**src/rtl/fp_add_pkg.sv**
```systemverilog
// Shared constants and alignment FSM state type for the FP adder datapath.
package fp_add_pkg;

  localparam int unsigned MANT_W = 24;
  localparam int unsigned EXP_W  = 8;
  localparam int unsigned GRS_W  = 3;

  typedef enum logic [1:0] {
    IDLE  = 2'd0,
    SHIFT = 2'd1,
    DONE  = 2'd2
  } align_state_t;

endpackage

```
**src/rtl/sticky_shift_step.sv**
```systemverilog
// One combinational alignment step: right-shift {mant,g,r} by amount_i and
// fold every bit that falls off the bottom into sticky.
module sticky_shift_step #(
  parameter int unsigned W  = 26,
  parameter int unsigned KW = 3
) (
  input  logic [W-1:0]  bits_i,
  input  logic          sticky_i,
  input  logic [KW-1:0] amount_i,
  output logic [W-1:0]  bits_o,
  output logic          sticky_o
);

  logic [W-1:0] lost_mask;

  always_comb begin
    lost_mask = ~({W{1'b1}} << amount_i);
    bits_o    = bits_i >> amount_i;
    sticky_o  = sticky_i | (|(bits_i & lost_mask));
  end

endmodule

```
**src/rtl/mantissa_align_shifter.sv**
```systemverilog
// FP adder alignment stage: multi-cycle right shift of the smaller mantissa by the
// exponent difference, collecting guard/round/sticky, with valid/ready on both sides.
module mantissa_align_shifter #(
  parameter int unsigned MANT_W = fp_add_pkg::MANT_W,
  parameter int unsigned EXP_W  = fp_add_pkg::EXP_W,
  parameter int unsigned STEP   = 4
) (
  input  logic              clk,
  input  logic              rst_n,
  input  logic              in_valid,
  output logic              in_ready,
  input  logic [EXP_W-1:0]  exp_diff,
  input  logic [EXP_W-1:0]  exp_in,
  input  logic [MANT_W-1:0] mant_in,
  output logic              out_valid,
  input  logic              out_ready,
  output logic [EXP_W-1:0]  exp_out,
  output logic [MANT_W-1:0] mant_out,
  output logic              guard,
  output logic              round,
  output logic              sticky
);
  import fp_add_pkg::*;

  localparam int unsigned W  = MANT_W + GRS_W - 1;
  localparam int unsigned KW = $clog2(STEP + 1);
  // Beyond this every mantissa bit lands in sticky, so skip the iterative shift.
  localparam logic [EXP_W:0] FAST_D = (EXP_W + 1)'(MANT_W + 2);

  align_state_t     state_q, state_d;
  logic [EXP_W-1:0] rem_q, rem_d;
  logic [W-1:0]     work_q, work_d;
  logic             sticky_q, sticky_d;
  logic [EXP_W-1:0] exp_q, exp_d;

  logic [KW-1:0]    k;
  logic [W-1:0]     step_bits;
  logic             step_sticky;

  always_comb begin
    k = (rem_q < EXP_W'(STEP)) ? rem_q[KW-1:0] : KW'(STEP);
  end

  sticky_shift_step #(
    .W  (W),
    .KW (KW)
  ) u_step (
    .bits_i   (work_q),
    .sticky_i (sticky_q),
    .amount_i (k),
    .bits_o   (step_bits),
    .sticky_o (step_sticky)
  );

  always_comb begin
    state_d  = state_q;
    rem_d    = rem_q;
    work_d   = work_q;
    sticky_d = sticky_q;
    exp_d    = exp_q;
    unique case (state_q)
      IDLE: begin
        if (in_valid) begin
          exp_d    = exp_in;
          work_d   = {mant_in, 2'b00};
          sticky_d = 1'b0;
          rem_d    = exp_diff;
          if (exp_diff == '0) begin
            state_d = DONE;
          end else if ({1'b0, exp_diff} >= FAST_D) begin
            work_d   = '0;
            sticky_d = |mant_in;
            rem_d    = '0;
            state_d  = DONE;
          end else begin
            state_d = SHIFT;
          end
        end
      end
      SHIFT: begin
        work_d   = step_bits;
        sticky_d = step_sticky;
        rem_d    = rem_q - EXP_W'(k);
        if (rem_d == '0) state_d = DONE;
      end
      DONE: begin
        if (out_ready) state_d = IDLE;
      end
      default: state_d = IDLE;
    endcase
  end

  always_ff @(posedge clk or negedge rst_n) begin
    if (!rst_n) begin
      state_q  <= IDLE;
      rem_q    <= '0;
      work_q   <= '0;
      sticky_q <= 1'b0;
      exp_q    <= '0;
    end else begin
      state_q  <= state_d;
      rem_q    <= rem_d;
      work_q   <= work_d;
      sticky_q <= sticky_d;
      exp_q    <= exp_d;
    end
  end

  always_comb begin
    in_ready  = (state_q == IDLE);
    out_valid = (state_q == DONE);
    exp_out   = exp_q;
    mant_out  = work_q[W-1:2];
    guard     = work_q[1];
    round     = work_q[0];
    sticky    = sticky_q;
  end

endmodule

```
**config.mk**
```make
export PLATFORM = ihp-sg13g2
export DESIGN_NAME = mantissa_align_shifter
export DESIGN_NICKNAME = d
export VERILOG_FILES = /design/src/rtl/fp_add_pkg.sv /design/src/rtl/sticky_shift_step.sv /design/src/rtl/mantissa_align_shifter.sv
export SDC_FILE = /design/constraint.sdc
export NUM_CORES = 1
export LEC_CHECK = 0
export BUFFER_PORTS_ARGS = -buffer_cell sg13g2_buf_2
export CORE_MARGIN = 24
export CORE_UTILIZATION = 29
export DETAILED_ROUTE_END_ITERATION = 8
export PLACE_DENSITY = 0.5
export SLEW_MARGIN = 20
export SYNTH_ARGS = -nofsm -noshare
export SYNTH_HDL_FRONTEND = slang
export SYNTH_SLANG_ARGS = --single-unit
```
**constraint.sdc**
```tcl
create_clock -name clk -period 1.1 [get_ports clk]
set_input_delay 0.055 -clock clk [delete_from_list [all_inputs] [get_ports clk]]
set_output_delay 0.055 -clock clk [all_outputs]
set_load 0.01 [all_outputs]
```
### After elaboration in Yosys (flattened, before gate mapping)

Cells that the tools add are included.

* memories: 0
* input bits: 44
* word-level logic and storage cells: 46
* output and inout bits: 37
* bits in writable memories: 0
* ROM bits: 0
* flip-flop bits (word level): 45
* bits in latches: 0

* $add $sub $neg: 1
* reductions and logical operators: 9
* bitwise gates (word level): 3
* div/mod/pow operators: 0
* eq/ne operators: 5
* shift operators: 2
* muxes and demuxes: 19
* order comparisons: 2
* multiply operators: 0

Operators with widths (count)
* $mux W26: 3
* $pmux W26 S2: 1
* $and A26 B26 Y26: 1
* $not A26 Y26: 1
* $reduce_or A26 Y1: 1
* $shl A26 B3 Y26 const A: 1
* $shr A26 B3 Y26: 1
* $mux W8: 3
* $reduce_or A24 Y1: 1
* $logic_not A8 Y1: 2
* $pmux W8 S2: 1
* $mux W2: 5
* $ge A8 B5 Y1 const B: 1
* $lt A8 B3 Y1 const B: 1
* $sub A8 B3 Y8: 1
* $pmux W2 S3: 1
* $ne A2 B2 Y1 const B: 2
* $reduce_and A2 Y1: 2
* $mux W1: 3
* $mux W3: 1
* $reduce_and A3 Y1: 1
* $eq A2 B1 Y1 const B: 1
* $eq A2 B2 Y1 const B: 1
* $logic_not A2 Y1: 1
* other kinds (4): 4

### Longest topological paths before layout

Gate-level depths: netlist of run 1.

* depth in word-level cells: 8
* depth in mapped cells: 7
* mapped depth without buffers: 5

### Modules after synthesis

From an unflattened synthesis of run 1, not the netlist that was laid out.

* cell total of the unflattened synthesis: 347
* area, all modules: 5807.7 um^2

Modules (own cells, without submodules)
* mantissa_align_shifter: cells an instance 249, seq. area each 2204.5 um^2, area an instance 4125.8 um^2, times used 1
* sticky_shift_step: cells an instance 98, seq. area each 0.0 um^2, area an instance 1681.9 um^2, times used 1

### Worst setup path before layout of run 1

OpenSTA, ideal clock, no wires.

* path kind: register to register
* start point: register state_q[0]
* end point: register work_q[3]
* setup slack: -23 ps
* stages on the path, launching flop included: 8
* arrival: 996 ps
* path buffers: 2
* library setup time: 128 ps
* cells stage by stage: dfrbpq_1 nor2b_1 buf_1 nand3_1 buf_4 nor3_2 o21ai_1 a22oi_1

* longest elaborated chain between the ends: 3

Ends and longest elaborated chain
* from (decl): RTL line mantissa_align_shifter.sv:30 `align_state_t state_q, state_d;`
* from (signal assigned): RTL line mantissa_align_shifter.sv:101 `state_q <= state_d;`
* $eq A2 B1 Y1 or $logic_not A2 Y1 (tied branches): RTL line mantissa_align_shifter.sv:61 `unique case (state_q)`
* $reduce_bool A2 Y1 (no source line) or $ne A2 B2 Y1 (tied branches)
* $reduce_and A2 Y1 (no source line)
* to (signal assigned): RTL line mantissa_align_shifter.sv:103 `work_q <= work_d;`
* to (decl): RTL line mantissa_align_shifter.sv:32 `logic [W-1:0] work_q, work_d;`

Several ways; a longest one is shown, not always the timed one.
A chain may end at the register's enable or synchronous reset.

### Final worst setup path of run 1

* start point: register rem_q[6]
* end point: register work_q[13]

* longest elaborated chain between the ends: 4

Ends and longest elaborated chain
* from (decl): RTL line mantissa_align_shifter.sv:31 `logic [EXP_W-1:0] rem_q, rem_d;`
* from (signal assigned): RTL line mantissa_align_shifter.sv:102 `rem_q <= rem_d;`
* $lt A8 B3 Y1: RTL line mantissa_align_shifter.sv:41 `k = (rem_q < EXP_W'(STEP)) ? rem_q[KW-1:0] : KW'(STEP);`
* $mux W3: RTL line mantissa_align_shifter.sv:41
* $shr A26 B3 Y26: RTL line sticky_shift_step.sv:18 `bits_o = bits_i >> amount_i;`
* $pmux W26 S2: RTL line mantissa_align_shifter.sv:61

Every way passes these cells.

==> summary.txt, run 1 <==
Global routing
  • GRT Residual Overflow: 0
  • First-pass GRT wire length: 24,340 um
  • Total GRT Usage: 6.565%
  • Number of global-route vias before repair: 3,406
  • Largest net degree at the start of global routing: 9
  • Initial antenna violation count: 0

Route
  • WL final: 16,830 um
  • Drt pass-1 iters: 4
  • ANT nets after route: 0
  • DR iter-0 viols: 155
  • DRC: 0
  • Vias/cell: 6.366
  • Wire per inst: 31.93 um
  • DR vias: 3,355

Status
  • Failing checks: setup timing
  • Status: finished, violations left

Floorplan
  • Core Region: 0.01715 mm2
  • Die area: 0.03307 mm2
  • Die Wd: 181.9 um
  • Die Ht: 181.9 um
  • Row cnt: 34
  • Tap Count: 0
  • I/O Pins: 81
  • Starting density of the core: 30.30%

Logic synthesis
  • Sequential fraction of the synthesis area: 42.43%
  • Mapped Cells: 352
  • Synth warn: 1
  • Area leader, netlist: dfrbpq_1
  • Cell area after synthesis: 0.005196 mm2
  • Synth area leaders: dfrbpq_1, mux2_1, o21ai_1, a22oi_1, nor2_1
  • Top cell type's share of synthesized area: 42.43%
  • Mean Syn Cell Area: 14.76 um2
  • Synth cell types: 26
  • Yosys reg bits: 45
  • Syn_nets: 396

Run
  • Max-Cap Viols: 0

Layout
  • Multi-input gate area: 0.002869 mm2
  • Storage cell area: 0.002208 mm2
  • Fill cells: 1,121
  • Area Growth Syn to Fin: 41.17%
  • NumNets Final: 570
  • Number of diodes: 0
  • Fraction of layout cells with a size suffix above 1: 31.69%
  • Post-layout util: 42.77%

Timing
  • Final hold violation count: 0
  • Max-fanout violation count: 0
  • Fin. max-slew vios: 0
  • Worst setup margin: -0.06742 ns
  • Worst-margin pin slew: 0.2914 ns
  • Final setup violation count: 18
  • Slew headroom: 88.38%
  • RSZ-0062 raised after global routing: yes
  • Period minus WS final: 1.167 ns
  • Clock Skew: 0.009687 ns
  • Final period utilization: 106.1%
  • F_max: 856.6 MHz

Critical path
  • CP bufs+invs: 2
  • Critical Path AT: 1.26 ns
  • Crit end category: flip-flop
  • CP peak stage delay: 0.20 ns
  • Crit path required time: 1.20 ns
  • CP Cell Sequence: nor3_2, buf_2, nand2_2, buf_1, nor3_2, a221oi_1, o21ai_1
  • Slowest cell on crit path: dfrbpq_2
  • Startpoint types: flip-flop
  • Worst path top cell family by delay: simple AND/OR/NAND/NOR gates
  • Maximum fanout along the worst path: 4
  • Cell mode on critical path: nor3_2
  • Critical path class: reg -> reg

Place
  • Dpl ws: -0.1538 ns
  • Buffers on Ports: 80
  • Gp weighted congestion: 0.5246
  • Post-DP HPWL: 13,190 um

Clock network
  • Htree depth: 3
  • Root Driver: buf_4
  • CTS max path bufs: 2
  • CTS tree: done
  • Clock latency on the worst-skew pair: 0.24 ns
  • CTS Buf Count: 9
  • Clock slew at reported path FFs: 0.05 ns
  • # clock sinks: 45

Pwr
  • Power Density: 766.7 mW/mm2
  • Worst vdd ir: 0.006731 V
  • Pleak: 649.4 nW

Hold path
  • Hold crit path type: in -> reg
==> kinds of logic (layout without fill, tap and decap cells) <==
kind of cell | Yosys count | after routing | share of synthesized area, %
AND/OR/NAND/NOR | 141 | 141 | 23.68
multiplexers | 27 | 27 | 9.430
flip-flops | 45 | 45 | 42.43
AO/OA/AOI/OAI | 100 | 100 | 19.33
buffers and inverters | 39 | 214 | 5.134
==> metrics by stage <==
| stage | TNS [ns] | area (um2) | hold WS (ns) | total power, W | cells |
|---|---|---|---|---|---|
| after CTS | -0.03693 | 6862 | 0.0006329 | 0.005232 | 514 |
| final | -0.6849 | 7336 | 0.02616 | 0.005624 | 527 |
| after global placement | -1.067 | 6532 | 0.2530 | 0.004460 | 490 |
| after global routing | -2.123 | 7336 | 0.007281 | 0.005885 | 527 |
| after detailed placement | -1.562 | 6532 | 0.2505 | 0.004463 | 490 |
| after floorplan | 0 | 5198 | 0.1520 | 0.003582 | 352 |
==> path summary, 6_finish.rpt <==
path,start,to,slack (ns),cells past startpoint
max,rem_q[6],work_q[13],-0.07,7
min,mant_in[15],work_q[17],0.03,3
max reg2reg,rem_q[6],work_q[13],-0.07,7
min reg2reg,state_q[1],state_q[0],0.32,1
max in group asynchronous,rst_n,work_q[19],0.67,2
min in group asynchronous,rst_n,work_q[20],0.07,1
==> report_power, final <==
part	switching [W]	internal (W)
logic	0.00102	0.00111
clock network	0.000395	0.000309
registers	0.000169	0.00262
==> area by class of cell <==
cell class                      instances  share of cell area (%)
Inverter                               16                   1.187
Multi-Input combinational cell        268                   39.10
Timing Repair Buffer                  186                   27.60
Sequential cell                        45                   30.10
Clock buffer                            9                   1.781
Clock inverter                          3                  0.2226
==> cell usage after synthesis (all sizes together) <==
library cell,instances
a21o,7
nand3b,1
nor2b,8
mux2,27
nand4,6
nand2,31
or3,2
a21oi,20
dfrbpq,45
or2,3
nor2,31
nand3,18
buf,23
nand2b,4
a22oi,31
a221oi,3
inv,16
o21ai,39
nor4,7
and2,7
nor3,23
==> registers in the layout, indices dropped and copies added (netlist names) <==
signal and count:
state_q 2, exp_out 8, work_q 26, rem_q 8, sticky 1
==> what timing repair did <==
action,CTS,global route
pin swaps,10,28
setup buffers,8,6
setup endpoints to repair,29,41
hold endpoints to repair,4,7
resized for setup,6,45
hold buffers,4,7
==> placed cells by master (no fill, tap or decap), types with 6 or more instances in the layout <==
master	instances
nand4_1	6
o21ai_1	39
mux2_1	27
buf_2	104
buf_4	15
a21oi_1	13
nand3_1	18
buf_1	48
nor3_1	8
nor4_1	7
buf_8	14
inv_1	19
nor2_1	28
nor3_2	15
nand2_1	28
dfrbpq_1	43
a22oi_1	31
nor2b_1	7
a21o_1	7
a21oi_2	7
dlygate4sd3_1	11
and2_1	7
==> routing by layer <==
layer | vias to the layer above | share of wire, % | global-route usage (%) | routed length (um)
Metal5 | - | 0 | 0 | 0
Metal2 | 1609 | 51 | 15.50 | 8586
Metal3 | 81 | 46 | 11.00 | 7752
Metal4 | 0 | 2.9 | 0.2554 | 489
Metal1 | 1665 | - | - | -
==> tightest hold or removal path, delay by kind of cell <==
kind / cells / cell delay, ns
buf+inv: 1 / 0.06
compound gates: 2 / 0.09
Power figures use the tool's default switching activity.
==> run 2, diff against run 1 <==
--- a/config.mk
+++ b/config.mk
@@ -9,7 +9,7 @@
 export CORE_MARGIN = 24
 export CORE_UTILIZATION = 29
 export DETAILED_ROUTE_END_ITERATION = 8
-export PLACE_DENSITY = 0.5
+export PLACE_DENSITY = 0.51
 export SLEW_MARGIN = 20
 export SYNTH_ARGS = -nofsm -noshare
 export SYNTH_HDL_FRONTEND = slang
==> run 2 against run 1 <==
The run still ends with setup timing unresolved. Non-clock buffer count down 8. Via count down 3.3%. Total power down 6.5%. Clock power up 3%. Clock skew up 0.00066 ns. Largest cell class unchanged.
==> summary.txt, run 2 (same netlist as run 1, synthesis figures left out) <==
Clock network
  • Htree depth: 3 (unchanged)
  • CTS max path bufs: 2 (unchanged)
  • Clock slew at reported path FFs: 0.05 ns (about the same)
  • # clock sinks: 45 (unchanged)
  • CTS tree: done
  • Root Driver: buf_4
  • Clock latency on the worst-skew pair: 0.24 ns (about the same)
  • CTS Buf Count: 9 (unchanged)

Global routing
  • Initial antenna violation count: 0 (unchanged)
  • Largest net degree at the start of global routing: 9 (unchanged)
  • Total GRT Usage: 6.538% (-0.027 points)
  • GRT Residual Overflow: 0 (unchanged)
  • First-pass GRT wire length: 24,350 um (about the same)
  • Number of global-route vias before repair: 3,390 (-0.47%)

Place
  • Post-DP HPWL: 12,880 um (-2.3%)
  • Dpl ws: -0.05848 ns (+0.09531 ns)
  • Gp weighted congestion: 0.5322 (+1.4%)
  • Buffers on Ports: 80 (unchanged)

Route
  • WL Metal2: 8205 um (-4.4%)
  • DRC: 0 (unchanged)
  • ANT nets after route: 0 (unchanged)
  • DR WL Metal4: 631 um (+29%)
  • Vias/cell: 6.249 (-1.8%)
  • Metal3 wire len: 7334 um (-5.4%)
  • WL final: 16,170 um (-3.9%)
  • DR iter-0 viols: 200 (+29%)
  • DR vias: 3,243 (-3.3%)
  • Drt pass-1 iters: 4 (unchanged)
  • Wire per inst: 31.16 um (-2.4%)

Floorplan
  • Die area: 0.03307 mm2 (unchanged)
  • Starting density of the core: 30.30% (unchanged)
  • Die Ht: 181.9 um (unchanged)
  • Core Region: 0.01715 mm2 (unchanged)
  • Tap Count: 0 (unchanged)
  • I/O Pins: 81 (unchanged)
  • Row cnt: 34 (unchanged)
  • Die Wd: 181.9 um (unchanged)

Status
  • Failing checks: setup timing
  • Status: finished, violations left

Layout
  • Fraction of layout cells with a size suffix above 1: 30.06% (-1.6 points)
  • Area Growth Syn to Fin: 35.65%
  • Max reg flops: 26 (unchanged)
  • Number of diodes: 0 (unchanged)
  • Commonest non-fill, non-tap cell in the layout: buf_2
  • NumNets Final: 562 (-1.4%)
  • Reg with most FFs: work_q
  • Commonest non-fill, non-tap cells in the layout: buf_2, buf_1, dfrbpq_1

Pwr
  • Logic gate share of total power: 33.4% (-4.5 points)
  • Sw Share: 28.26% (+0.13 points)
  • Power Density: 746.2 mW/mm2 (-2.7%)
  • Pleak: 663.9 nW (+2.2%)
  • Clock network power share: 13.8% (+1.3 points)
  • Cell-internal power: 0.003773 W (-6.6%)
  • Worst vdd ir: 0.007079 V (+5.2%)
  • Overall Power: 0.005260 W (-6.5%)
  • Total net switching power: 0.001486 W (-6.1%)
  • Reg power frac: 52.8% (+3.2 points)

Timing
  • RSZ-0062 raised after global routing: yes
  • Clock Skew: 0.01034 ns (+0.0006575 ns)
  • Worst-margin pin slew: 0.2735 ns (-0.01795 ns)
  • Fin. max-slew vios: 0 (unchanged)
  • Final period utilization: 102.0% (-4.2 points)
  • Slew headroom: 89.09% (+0.72 points)
  • Period minus WS final: 1.122 ns (-0.04585 ns)
  • F_max: 891.6 MHz (+4.1%)
  • Max-fanout violation count: 0 (unchanged)
  • Worst setup margin: -0.02156 ns (+0.04585 ns)
  • Final hold violation count: 0 (unchanged)
  • Final setup violation count: 2 (-16)

Critical path
  • Crit end category: flip-flop
  • Startpoint types: flip-flop
  • Maximum fanout along the worst path: 7 (+3)
  • Critical Path AT: 1.22 ns (-0.04 ns)
  • Crit path required time: 1.20 ns (about the same)
  • Critical path class: reg -> reg

Hold path
  • Hold crit path type: in -> reg

Run
  • Max-Cap Viols: 0 (unchanged)
run 2: cell types whose count changed in the layout (fill, tap and decap cells not counted), moves of 3 or more:
| cell | previous run | this run |
|---|---|---|
| buf_8 | 14 | 8 |
| buf_2 | 104 | 99 |
| buf_1 | 48 | 52 |
| buf_4 | 15 | 19 |
| a21oi_1 | 13 | 16 |
| a21oi_2 | 7 | 4 |
| buf_16 | 3 | 0 |
run 2: timing repair:
action                                 in CTS  in global routing
resized for setup                           9                 30
hold buffers                                5                  4
setup endpoints to repair                  22                 39
endpoints found under the hold margin       5                  4
pin swaps                                   2                 20
setup buffers                               4                  3
run 2: area by class of cell:
cell class                      count  area (um2)
Timing Repair Buffer              178        1756
Fill cell                        1119       10100
Multi-Input combinational cell    268        2849
Clock inverter                      3       16.33
Inverter                           16       87.09
Sequential cell                    45        2210
Clock buffer                        9       130.6
run 2: path summary, 6_finish.rpt:
kind,from,end,slack (ns),depth (start not counted)
setup / recovery,rem_q[7],work_q[12],-0.02,7
hold / removal,mant_in[18],work_q[20],0.008,3
setup reg to reg,rem_q[7],work_q[12],-0.02,7
hold reg to reg,exp_out[5],exp_out[5],0.32,1
max in group asynchronous,rst_n,work_q[5],0.69,2
min in group asynchronous,rst_n,work_q[22],0.07,1
run 2: power groups by stage:
stage / Clock (W) / Sequential [W] / Combinational, W
global route: 0.000812 / 0.00281 / 0.00194
floorplan: 0 / 0.00283 / 0.000753
global placement: 0 / 0.00280 / 0.00156
CTS: 0.000744 / 0.00278 / 0.00163
detailed placement: 0 / 0.00281 / 0.00157
finish: 0.000725 / 0.00278 / 0.00176
run 2: metal layers:
layer	up-vias	global-route usage, %	share of wire [%]
Metal5	-	0	0
Metal4	0	0.2016	3.9
Metal3	71	10.64	45
Metal2	1529	15.90	51
Metal1	1643	-	-
run 2: critical path, cell delays in order, from the launching register on:
cell and delay, ns:
dfrbpq_1 0.19, nor3_2 0.19, nand3_1 0.13, buf_4 0.11
buf_8 0.09, nor3_2 0.09, o21ai_1 0.07, a22oi_1 0.12
run 2: stage by stage:
step | utilization [%] | TNS (ns) | cell area [um2] | instances | hold WS (ns)
floorplan | - | 0 | 5198 | 352 | 0.1520
global placement | 38.00 | -0.2013 | 6517 | 491 | 0.2523
detailed placement | 38.00 | -0.3733 | 6517 | 491 | 0.2538
CTS | 39.79 | -0.0002885 | 6824 | 512 | 0.001165
global route | 41.10 | -0.9663 | 7049 | 519 | 0.002259
finish | 41.10 | -0.02771 | 7049 | 519 | 0.008087
==> run 3, diff against run 2 <==
--- a/config.mk
+++ b/config.mk
@@ -5,6 +5,7 @@
 export SDC_FILE = /design/constraint.sdc
 export NUM_CORES = 1
 export LEC_CHECK = 0
+export ABC_AREA = 1
 export BUFFER_PORTS_ARGS = -buffer_cell sg13g2_buf_2
 export CORE_MARGIN = 24
 export CORE_UTILIZATION = 29
==> run 3 against run 2 <==
The flow still finishes with violations (setup timing). Die area increased by 2.7%. Clock skew up 0.0028 ns. Total power is 63% higher. Count of clock-buffer cells in the layout stayed put. Global-route usage fell by 0.30 points. Sequential power is 28% higher. Non-clock buffer count grew 14. Worst hold slack better by 0.031 ns. Largest cell class unchanged. Largest power group is now combinational cells.
==> summary.txt, run 3 <==
Run
  • Max-Cap Viols: 0 (unchanged)

Timing
  • Slew headroom: 91.00% (+1.9 points)
  • F_max: 800.1 MHz (-10%)
  • Final hold violation count: 0 (unchanged)
  • Final setup violation count: 29 (+27)
  • Min Hold Slack: 0.03952 ns (+0.03143 ns)
  • Max-fanout violation count: 0 (unchanged)
  • Period minus WS final: 1.250 ns (+0.1283 ns)
  • Clock Skew: 0.01314 ns (+0.002797 ns)
  • Worst-margin pin slew: 0.2256 ns (-0.04786 ns)
  • RSZ-0062 raised after global routing: yes
  • Final period utilization: 113.6% (+12 points)
  • Fin. max-slew vios: 0 (unchanged)
  • Worst setup margin: -0.1499 ns (-0.1283 ns)

Logic synthesis
  • Yosys reg bits: 45 (unchanged)
  • Area leader, netlist: dfrbpq_1
  • Synth area leaders: dfrbpq_1, a21oi_1, nand2_1, nor2_1, o21ai_1
  • Sequential fraction of the synthesis area: 40.91% (-1.5 points)
  • Top_reg_cell synth: dfrbpq_1
  • Top cell type's share of synthesized area: 40.91% (-1.5 points)
  • Synth cell types: 25 (-3.8%)
  • Mean Syn Cell Area: 12.68 um2 (-14%)
  • Synth warn: 1 (unchanged)
  • Syn_nets: 469 (+18%)
  • Commonest cells in the netlist: nand2_1, a21oi_1, nor2_1, dfrbpq_1, inv_1
  • Cell area after synthesis: 0.005389 mm2 (+3.7%)
  • Mapped Cells: 425 (+21%)
  • Most frequent cell after synthesis: nand2_1

Status
  • Failing checks: setup timing
  • Status: finished, violations left

Clock network
  • CTS max path bufs: 2 (unchanged)
  • CTS Buf Count: 9 (unchanged)
  • Htree depth: 3 (unchanged)
  • Clock slew at reported path FFs: 0.05 ns (about the same)
  • CTS tree: done
  • # clock sinks: 45 (unchanged)
  • Clock latency on the worst-skew pair: 0.24 ns (about the same)
  • Root Driver: buf_4

Critical path
  • Reg2reg end: state_q[1]
  • Crit path to: state_q[1]
  • FF-to-FF setup slack: -0.15 ns (-0.13 ns)
  • R2r worst-path depth: 11 (+4)
  • Critical path class: reg -> reg
  • Critical Path AT: 1.36 ns (+0.14 ns)
  • Worst R2R Start: rem_q[2]
  • Crit path required time: 1.21 ns (about the same)
  • Worst setup path start: rem_q[2]
  • Startpoint types: flip-flop
  • Maximum fanout along the worst path: 5 (-2)
  • Crit end category: flip-flop

Layout
  • Number of diodes: 0 (unchanged)
  • Post-route cell area: 0.007492 mm2 (+6.3%)
  • Fraction of layout cells with a size suffix above 1: 29.72% (-0.34 points)
  • Fill cells: 1,200 (+7.2%)
  • NumNets Final: 652 (+16%)
  • Multi-input gate area: 0.002936 mm2 (+3.1%)
  • Max reg flops: 26 (unchanged)
  • Storage cell area: 0.002212 mm2 (about the same)
  • Commonest non-fill, non-tap cell in the layout: buf_2
  • Commonest non-fill, non-tap cells in the layout: buf_2, nand2_1, buf_1
  • Reg with most FFs: work_q
  • Area Growth Syn to Fin: 39.02%
  • Post-layout util: 41.69% (+0.58 points)

Global routing
  • Initial antenna violation count: 0 (unchanged)
  • GRT Residual Overflow: 0 (unchanged)
  • Total GRT Usage: 6.235% (-0.30 points)
  • First-pass GRT wire length: 23,900 um (-1.9%)
  • Number of global-route vias before repair: 3,615 (+6.6%)
  • Largest net degree at the start of global routing: 9 (unchanged)

Place
  • Post-DP HPWL: 12,600 um (-2.2%)
  • Dpl ws: -0.1015 ns (-0.04303 ns)
  • Placed Area: 0.006715 mm2 (+3.0%)
  • Gp weighted congestion: 0.5135 (-3.5%)
  • Buffers on Ports: 80 (unchanged)

Pwr
  • Power Density: 1147 mW/mm2 (+54%)
  • Pleak: 684.3 nW (+3.1%)
  • Worst vdd ir: 0.01173 V (+66%)
  • Overall Power: 0.008595 W (+63%)

Floorplan
  • Die area: 0.03397 mm2 (+2.7%)
  • Core Region: 0.01797 mm2 (+4.8%)
  • Row cnt: 35 (+2.9%)
  • Starting density of the core: 29.98% (-0.32 points)
  • I/O Pins: 81 (unchanged)
  • Tap Count: 0 (unchanged)
  • Die Ht: 184.3 um (+1.3%)
  • Die Wd: 184.3 um (+1.3%)

Route
  • ANT nets after route: 0 (unchanged)
  • DR vias: 3,424 (+5.6%)
  • WL final: 15,790 um (-2.3%)
  • DR iter-0 viols: 136 (-32%)
  • Vias/cell: 5.622 (-10%)
  • Wire per inst: 25.93 um (-17%)
  • DRC: 0 (unchanged)
  • Drt pass-1 iters: 4 (unchanged)

Hold path
  • Min-Delay Startpoint: mant_in[12]
  • Hold crit path type: in -> reg
==> run 3: cell types whose count changed after synthesis, sizes merged, moves of 5 or more <==
cell	change
a21oi	+46
nand2	+45
nor2	+31
inv	+28
a22oi	-26
mux2	-19
nand3	+15
nor3	-13
a21o	-5
nand4	-5
o21ai	-5
==> run 3: area by class of cell <==
| cell class | instances | share of cell area (%) |
|---|---|---|
| clock inverter | 3 | 0.2180 |
| timing repair buffer | 192 | 25.79 |
| multi-input combinational | 316 | 39.19 |
| clock buffer | 9 | 1.744 |
| sequential | 45 | 29.52 |
| inverter | 44 | 3.536 |
==> run 3: worst min-delay path by stage <==
stage	to	depth (start not counted)	slack, ns
global placement	rem_q[7]	2	0.24
finish	work_q[14]	3	0.04
global route	work_q[24]	3	0.02
CTS	exp_out[7]	2	0.0001
detailed placement	rem_q[7]	2	0.24
floorplan	rem_q[7]	1	0.14
==> run 3: cells by family after synthesis <==
group                  Yosys count  share of synthesized area (%)
flip-flops                      45                          40.91
buffers and inverters           64                          8.014
AND/OR/NAND/NOR                200                          29.80
multiplexers                     8                          2.694
AO/OA/AOI/OAI                  108                          18.58
==> run 3: per-layer routing <==
layer / part of all wire, % / vias up / global-route usage, % / wire length (um)
Metal5: 0 / - / 0 / 0
Metal4: 2.3 / 0 / 0 / 371
Metal3: 43 / 73 / 10.00 / 6838
Metal2: 54 / 1527 / 15.55 / 8582
Metal1: - / 1824 / - / -
==> run 3: stage by stage <==
stage	TNS (ns)	instances
final	-2.543	609
after global routing	-5.669	609
after detailed placement	-1.872	575
after floorplan	-0.3250	425
after CTS	-1.332	595
after global placement	-0.8251	575
==> run 3: critical path: stages, from the launching register on <==
cell and delay, ns:
dfrbpq_2 0.19, nor2_2 0.08, nand2_2 0.07, nor2b_2 0.10
buf_1 0.10, inv_2 0.04, buf_8 0.07, o21ai_1 0.05
nand4_1 0.17, a21oi_2 0.13, nor2_2 0.06, nor2_2 0.06
==> run 3: timing repair <==
| item | in CTS | in global routing |
|---|---|---|
| setup buffers | 6 | 7 |
| endpoints found under the hold margin | 2 | 8 |
| gates resized for setup | 26 | 48 |
| setup endpoints to repair | 32 | 34 |
| hold buffers | 2 | 8 |
| pin swaps | 14 | 32 |
==> run 3: power by group <==
group          switching, W  internal (W)
clock network      0.000414      0.000310
logic               0.00240       0.00190
registers          0.000378       0.00319
total               0.00319       0.00540
